`config.mk`:
```
export PLATFORM = ihp-sg13g2
export DESIGN_NAME = butterfly_pipe
export DESIGN_NICKNAME = d
export VERILOG_FILES = /design/src/rtl/fft_pkg.sv /design/src/rtl/bfly_core.sv /design/src/rtl/butterfly_pipe.sv
export SDC_FILE = /design/constraint.sdc
export NUM_CORES = 1
export LEC_CHECK = 0
export BUFFER_PORTS_ARGS = -buffer_cell sg13g2_buf_2
export CAP_MARGIN = 20
export CORE_MARGIN = 20
export CORE_UTILIZATION = 60
export DETAILED_ROUTE_END_ITERATION = 8
export GPL_ROUTABILITY_DRIVEN = 0
export PLACE_DENSITY = 0.82
export SLEW_MARGIN = 20
export SYNTH_ARGS = -nofsm -noshare
export SYNTH_HDL_FRONTEND = slang
export SYNTH_SLANG_ARGS = --single-unit
```
`constraint.sdc`:
```
create_clock -name clk -period 2.7 [get_ports clk]
set_input_delay 0.135 -clock clk [delete_from_list [all_inputs] [get_ports clk]]
set_output_delay 0.135 -clock clk [all_outputs]
set_load 0.01 [all_outputs]
```
`src/rtl/fft_pkg.sv`:
```
// Shared definitions for the MDC FFT butterfly datapath: the default sample
// width and the butterfly mode encoding carried alongside every sample pair.
package fft_pkg;

  localparam int DEFAULT_DW = 9;

  typedef enum logic [1:0] {
    MODE_COMPUTE = 2'b00,
    MODE_BYPASS  = 2'b01,
    MODE_SCALED  = 2'b10,
    MODE_SWAP    = 2'b11
  } mode_e;

endpackage

```
`src/rtl/bfly_core.sv`:
```
// Combinational radix-2 butterfly for one complex pair. Sums are formed two bits
// wider than the input so the scaled round-half-up can never wrap.
module bfly_core
  import fft_pkg::*;
#(
  parameter int DW = DEFAULT_DW
) (
  input  mode_e                mode_i,
  input  logic signed [DW-1:0] x0Re_i,
  input  logic signed [DW-1:0] x0Im_i,
  input  logic signed [DW-1:0] x1Re_i,
  input  logic signed [DW-1:0] x1Im_i,
  output logic signed [DW:0]   y0Re_o,
  output logic signed [DW:0]   y0Im_o,
  output logic signed [DW:0]   y1Re_o,
  output logic signed [DW:0]   y1Im_o
);

  localparam int SW = DW + 2;

  logic signed [SW-1:0] sumRe, sumIm, difRe, difIm;

  function automatic logic signed [DW:0] roundHalf(input logic signed [SW-1:0] s);
    return (DW+1)'((s + SW'(1)) >>> 1);
  endfunction

  always_comb begin
    sumRe = SW'(x0Re_i) + SW'(x1Re_i);
    sumIm = SW'(x0Im_i) + SW'(x1Im_i);
    difRe = SW'(x0Re_i) - SW'(x1Re_i);
    difIm = SW'(x0Im_i) - SW'(x1Im_i);
  end

  always_comb begin
    y0Re_o = '0;
    y0Im_o = '0;
    y1Re_o = '0;
    y1Im_o = '0;
    case (mode_i)
      MODE_COMPUTE: begin
        y0Re_o = (DW+1)'(sumRe);
        y0Im_o = (DW+1)'(sumIm);
        y1Re_o = (DW+1)'(difRe);
        y1Im_o = (DW+1)'(difIm);
      end
      MODE_BYPASS: begin
        y0Re_o = (DW+1)'(x0Re_i);
        y0Im_o = (DW+1)'(x0Im_i);
        y1Re_o = (DW+1)'(x1Re_i);
        y1Im_o = (DW+1)'(x1Im_i);
      end
      MODE_SCALED: begin
        y0Re_o = roundHalf(sumRe);
        y0Im_o = roundHalf(sumIm);
        y1Re_o = roundHalf(difRe);
        y1Im_o = roundHalf(difIm);
      end
      MODE_SWAP: begin
        y0Re_o = (DW+1)'(x1Re_i);
        y0Im_o = (DW+1)'(x1Im_i);
        y1Re_o = (DW+1)'(x0Re_i);
        y1Im_o = (DW+1)'(x0Im_i);
      end
      default: ;
    endcase
  end

endmodule

```
`src/rtl/butterfly_pipe.sv`:
```
// Elastic, pipelined radix-2 butterfly for one MDC stage: 1 or 2 register
// stages with valid/ready flow control and a tag riding along with each pair.
module butterfly_pipe
  import fft_pkg::*;
#(
  parameter  int DW    = DEFAULT_DW,
  parameter  int PIPE  = 2,
  parameter  int TAG_W = 5,
  localparam int OW    = DW + 1
) (
  input  logic                 clk,
  input  logic                 rst_n,
  input  logic                 in_valid,
  output logic                 in_ready,
  input  logic [1:0]           in_mode,
  input  logic [TAG_W-1:0]     in_tag,
  input  logic signed [DW-1:0] x0_re,
  input  logic signed [DW-1:0] x0_im,
  input  logic signed [DW-1:0] x1_re,
  input  logic signed [DW-1:0] x1_im,
  output logic                 out_valid,
  input  logic                 out_ready,
  output logic [TAG_W-1:0]     out_tag,
  output logic signed [OW-1:0] y0_re,
  output logic signed [OW-1:0] y0_im,
  output logic signed [OW-1:0] y1_re,
  output logic signed [OW-1:0] y1_im,
  output logic                 busy
);

  mode_e                coreMode;
  logic signed [DW-1:0] coreX0Re, coreX0Im, coreX1Re, coreX1Im;
  logic signed [OW-1:0] coreY0Re, coreY0Im, coreY1Re, coreY1Im;
  logic                 stageValid;
  logic [TAG_W-1:0]     stageTag;

  logic                 outValid_q;
  logic [TAG_W-1:0]     outTag_q;
  logic signed [OW-1:0] y0Re_q, y0Im_q, y1Re_q, y1Im_q;
  logic                 outLoad;

  // The last stage may take new data when empty or when its pair leaves now.
  assign outLoad = !outValid_q || out_ready;

  bfly_core #(.DW(DW)) uCore (
    .mode_i (coreMode),
    .x0Re_i (coreX0Re),
    .x0Im_i (coreX0Im),
    .x1Re_i (coreX1Re),
    .x1Im_i (coreX1Im),
    .y0Re_o (coreY0Re),
    .y0Im_o (coreY0Im),
    .y1Re_o (coreY1Re),
    .y1Im_o (coreY1Im)
  );

  if (PIPE != 1 && PIPE != 2) begin : gBadPipe
    $error("butterfly_pipe: PIPE must be 1 or 2");
  end

  if (PIPE == 2) begin : gTwoStage
    logic                 inValid_q;
    mode_e                mode_q;
    logic [TAG_W-1:0]     tag_q;
    logic signed [DW-1:0] x0Re_q, x0Im_q, x1Re_q, x1Im_q;
    logic                 inLoad;

    assign inLoad   = !inValid_q || outLoad;
    assign in_ready = rst_n && inLoad;

    always_ff @(posedge clk) begin
      if (!rst_n) begin
        inValid_q <= 1'b0;
        mode_q    <= MODE_COMPUTE;
        tag_q     <= '0;
        x0Re_q    <= '0;
        x0Im_q    <= '0;
        x1Re_q    <= '0;
        x1Im_q    <= '0;
      end else if (inLoad) begin
        inValid_q <= in_valid;
        if (in_valid) begin
          mode_q <= mode_e'(in_mode);
          tag_q  <= in_tag;
          x0Re_q <= x0_re;
          x0Im_q <= x0_im;
          x1Re_q <= x1_re;
          x1Im_q <= x1_im;
        end
      end
    end

    assign coreMode   = mode_q;
    assign coreX0Re   = x0Re_q;
    assign coreX0Im   = x0Im_q;
    assign coreX1Re   = x1Re_q;
    assign coreX1Im   = x1Im_q;
    assign stageValid = inValid_q;
    assign stageTag   = tag_q;
    assign busy       = inValid_q || outValid_q;
  end else begin : gOneStage
    assign in_ready   = rst_n && outLoad;
    assign coreMode   = mode_e'(in_mode);
    assign coreX0Re   = x0_re;
    assign coreX0Im   = x0_im;
    assign coreX1Re   = x1_re;
    assign coreX1Im   = x1_im;
    assign stageValid = in_valid;
    assign stageTag   = in_tag;
    assign busy       = outValid_q;
  end

  always_ff @(posedge clk) begin
    if (!rst_n) begin
      outValid_q <= 1'b0;
      outTag_q   <= '0;
      y0Re_q     <= '0;
      y0Im_q     <= '0;
      y1Re_q     <= '0;
      y1Im_q     <= '0;
    end else if (outLoad) begin
      outValid_q <= stageValid;
      if (stageValid) begin
        outTag_q <= stageTag;
        y0Re_q   <= coreY0Re;
        y0Im_q   <= coreY0Im;
        y1Re_q   <= coreY1Re;
        y1Im_q   <= coreY1Im;
      end
    end
  end

  assign out_valid = outValid_q;
  assign out_tag   = outTag_q;
  assign y0_re     = y0Re_q;
  assign y0_im     = y0Im_q;
  assign y1_re     = y1Re_q;
  assign y1_im     = y1Im_q;

endmodule

```
==> reports/metrics.yaml <==
stdcell_count: 1356
hold_ws_ps: 59.1
synth_common_cells: "134 x o21ai_1, 119 x a21oi_1, 119 x nor2_1, 98 x buf_1, 97 x nand2_1"
metal3_length_um: 12600
die_x_um: 197
synthFlopType: "dfrbpq_1"
ff2ff_setup_slack_ps: 420
crit_required_ps: 2880
cts.clk_slew.worst_paths_ps: 30
antenna_found_initial: 0
ys_types: 40
worstMarginPinSlew_ps: 374
insertedDiodeCount: 0
cp-end-kind: "register"
initial_core_util_pct: 62.6
crit_family: "compound AO/OA/AOI/OAI gates"
p_leak_nw: 498
netlist_area_um2: 14900
cp_num_buf_inv: 0
ys_seq_area_share_pct: 29.7
pwr-share-clk_pct: 31.9
cp_max_fo: 8
vdd_drop_max_uv: 6540
std_cell_rows: 40
status: "finished, violations left"
min_period_over_period_pct: 84.4
synth_warnings: 1
drv_fanout: 1
cts_root_buffer: "buf_8"
wl_metal4_um: 2210
placed_area_um2: 16200
internal-power_w: 0.00316
finalHoldViolCount: 0
die-area_um2: 38900
core_um2: 23700
endpoint: "y0_re[9]"
synth.largest_area_cell: "dfrbpq_1"
routed_wl_um: 32600
worstSkewPairLatency_ps: 300
drcViolationCount: 0
setup_viol: 0
vias: 8439
finalMaxSlewViolations: 0
cts_tree: "done"
powerDensity_nw_per_um2: 243
path_class: "register to register"
grt_max_degree: 17
ant_nets: 0
via_per_inst: 6.22
ioPinCount: 95
stdcell_area_um2: 17000
track_usage_pct: 11.1
rsz0062_at_grt: "false"
dp_cells: 1332
drtPass1Iterations: 5
grt_pass1_vias: 8107
period_needed_ps: 2280
cts.path.max_buffers: 2
cp-startpoint: "coreX0Re[0]"
skew_ps: 7.53
tapCellCount: 0
r2r_start: "coreX0Re[0]"
worstPathArrival_ps: 2460
first_iter_violations: 539
swShare_pct: 23.7
io_buffers: 94
maxCapViolations: 0
syn_inst: 1150
violations: "max-fanout violations"
highest_layer: "Metal5"
pwr-share-seq_pct: 47.1
slowest_delay_ps: 340
fmax_mhz: 439
p_switching_w: 0.000980
synthTopCellsByArea: "dfrbpq_1 30%, o21ai_1 8.2%, a21oi_1 7.3%"
setup_tns_ps: 0
wl_per_cell_um: 24.1
drive_gt1_share_pct: 9.73
postSynthAreaPerCell_um2: 12.9
cp-start-kind: "register"
relSlewSlack_pct: 85.1
path_cells: "a21o_1 > a221oi_1 > a221oi_1 > nor4_2 > a21oi_2 > o21ai_1 > nand2_1 > a21oi_2 > a21oi_2 > o21ai_1 > and4_1"
fp.dieH_um: 197
r2r_cells: 11
crit_cells: 11
netlist.area_leader.share_pct: 29.7
nets: 1399
critical_path.most_common_cell: "a21oi_2"
cts_made_buffers: 17
cp_slowest_cell: "o21ai_1"
hp-class: "input pin to register"
area_growth_pct: 14.8
clkSinkCount: 90
post-synth-top-count-cell: "o21ai_1"
overflow: 0
rr_endpoint: "y0_re[9]"
synth_seq_cells: 90
dp_hpwl_um: 26000
p_comb_share_pct: 21.0
ctsHtreeMaxLevel: 4
grt_first_pass_wirelength_um: 51600
wl_metal2_um: 17800
layout make-up:
cell class | count | area, µm²
multi-input cells | 908 | 9300
fillers | 1224 | 6680
flip-flops and latches | 90 | 4410
repair buffers | 214 | 1740
clock buffers | 17 | 749
tie cells | 90 | 653
inverters | 31 | 171
clock inverters | 6 | 32.7
power groups by stage:
| stage | Combinational (W) | Clock [W] | Sequential (W) |
|---|---|---|---|
| final | 0.000870 | 0.00132 | 0.00195 |
| after global routing | 0.000961 | 0.00139 | 0.00196 |
| after global placement | 0.000835 | 0 | 0.00196 |
| after detailed placement | 0.000851 | 0 | 0.00197 |
| after floorplan | 0.000664 | 0 | 0.00195 |
| after CTS | 0.000859 | 0.00134 | 0.00195 |
state kept, by name, summed over array words and instances (netlist names):
register / cells
y0_im: 10
y0_re: 10
y1_im: 10
y1_re: 10
coreX0Im: 9
coreX0Re: 9
coreX1Im: 9
coreX1Re: 9
gTwoStage.tag_q: 5
out_tag: 5
coreMode: 2
gTwoStage.inValid_q: 1
out_valid: 1
worst min path at each step:
stage	slack, ps	cells past startpoint	to	start
2_1_floorplan	240	2	gTwoStage.inValid_q	in_valid
3_3_place_gp	280	2	y1_re[6]	y1_re[6]
3_5_place_dp	290	2	y1_re[6]	y1_re[6]
4_1_cts	40	2	coreX1Im[7]	rst_n
5_1_grt	50	2	coreX1Im[7]	rst_n
6_report	60	2	coreX1Im[7]	rst_n
kinds of logic (layout without fill, tap and decap cells):
kind of cell	count (synthesis)	count (layout)	synth area share, %
flops	90	90	29.7
other cells	1	90	0.0489
buf+inv	151	268	7.69
compound gates	322	322	21.6
mux	61	61	7.60
xor+xnor	75	75	7.33
simple gates	450	450	26.0
cells in the final DEF, fill, tap and decap left out, types with 23 or more instances in the layout:
master / instances
inv_1: 36
nand2b_1: 34
nand3_1: 35
o21ai_1: 134
buf_1: 117
buf_2: 96
and2_1: 60
mux2_1: 59
nor2b_1: 23
tiehi: 90
xnor2_1: 56
dfrbpq_1: 90
a221oi_1: 27
nor2_1: 119
a21oi_1: 119
nand2_1: 97
per-stage QoR:
step                total power, W  worst slack, ps  util, %
global placement           0.00280              557     68.5
detailed placement         0.00282              493     68.5
global route               0.00431              220     71.8
floorplan                  0.00261              873        -
CTS                        0.00415              448     71.8
finish                     0.00414              420     71.8
metal layers:
| layer | up-vias | GRT usage (%) |
|---|---|---|
| Metal1 | 4317 | - |
| Metal2 | 3773 | 30.6 |
| Metal3 | 347 | 15.5 |
| Metal4 | 2 | 0.365 |
| Metal5 | - | 0 |
timing repair:
item,4_1_cts,5_1_grt
endpoints found under the setup margin,0,0
setup buffers,0,0
gates resized for setup,0,0
hold buffers,1,0
hold endpoints to repair,1,0
Note: power is estimated with default switching activity, not from simulation.
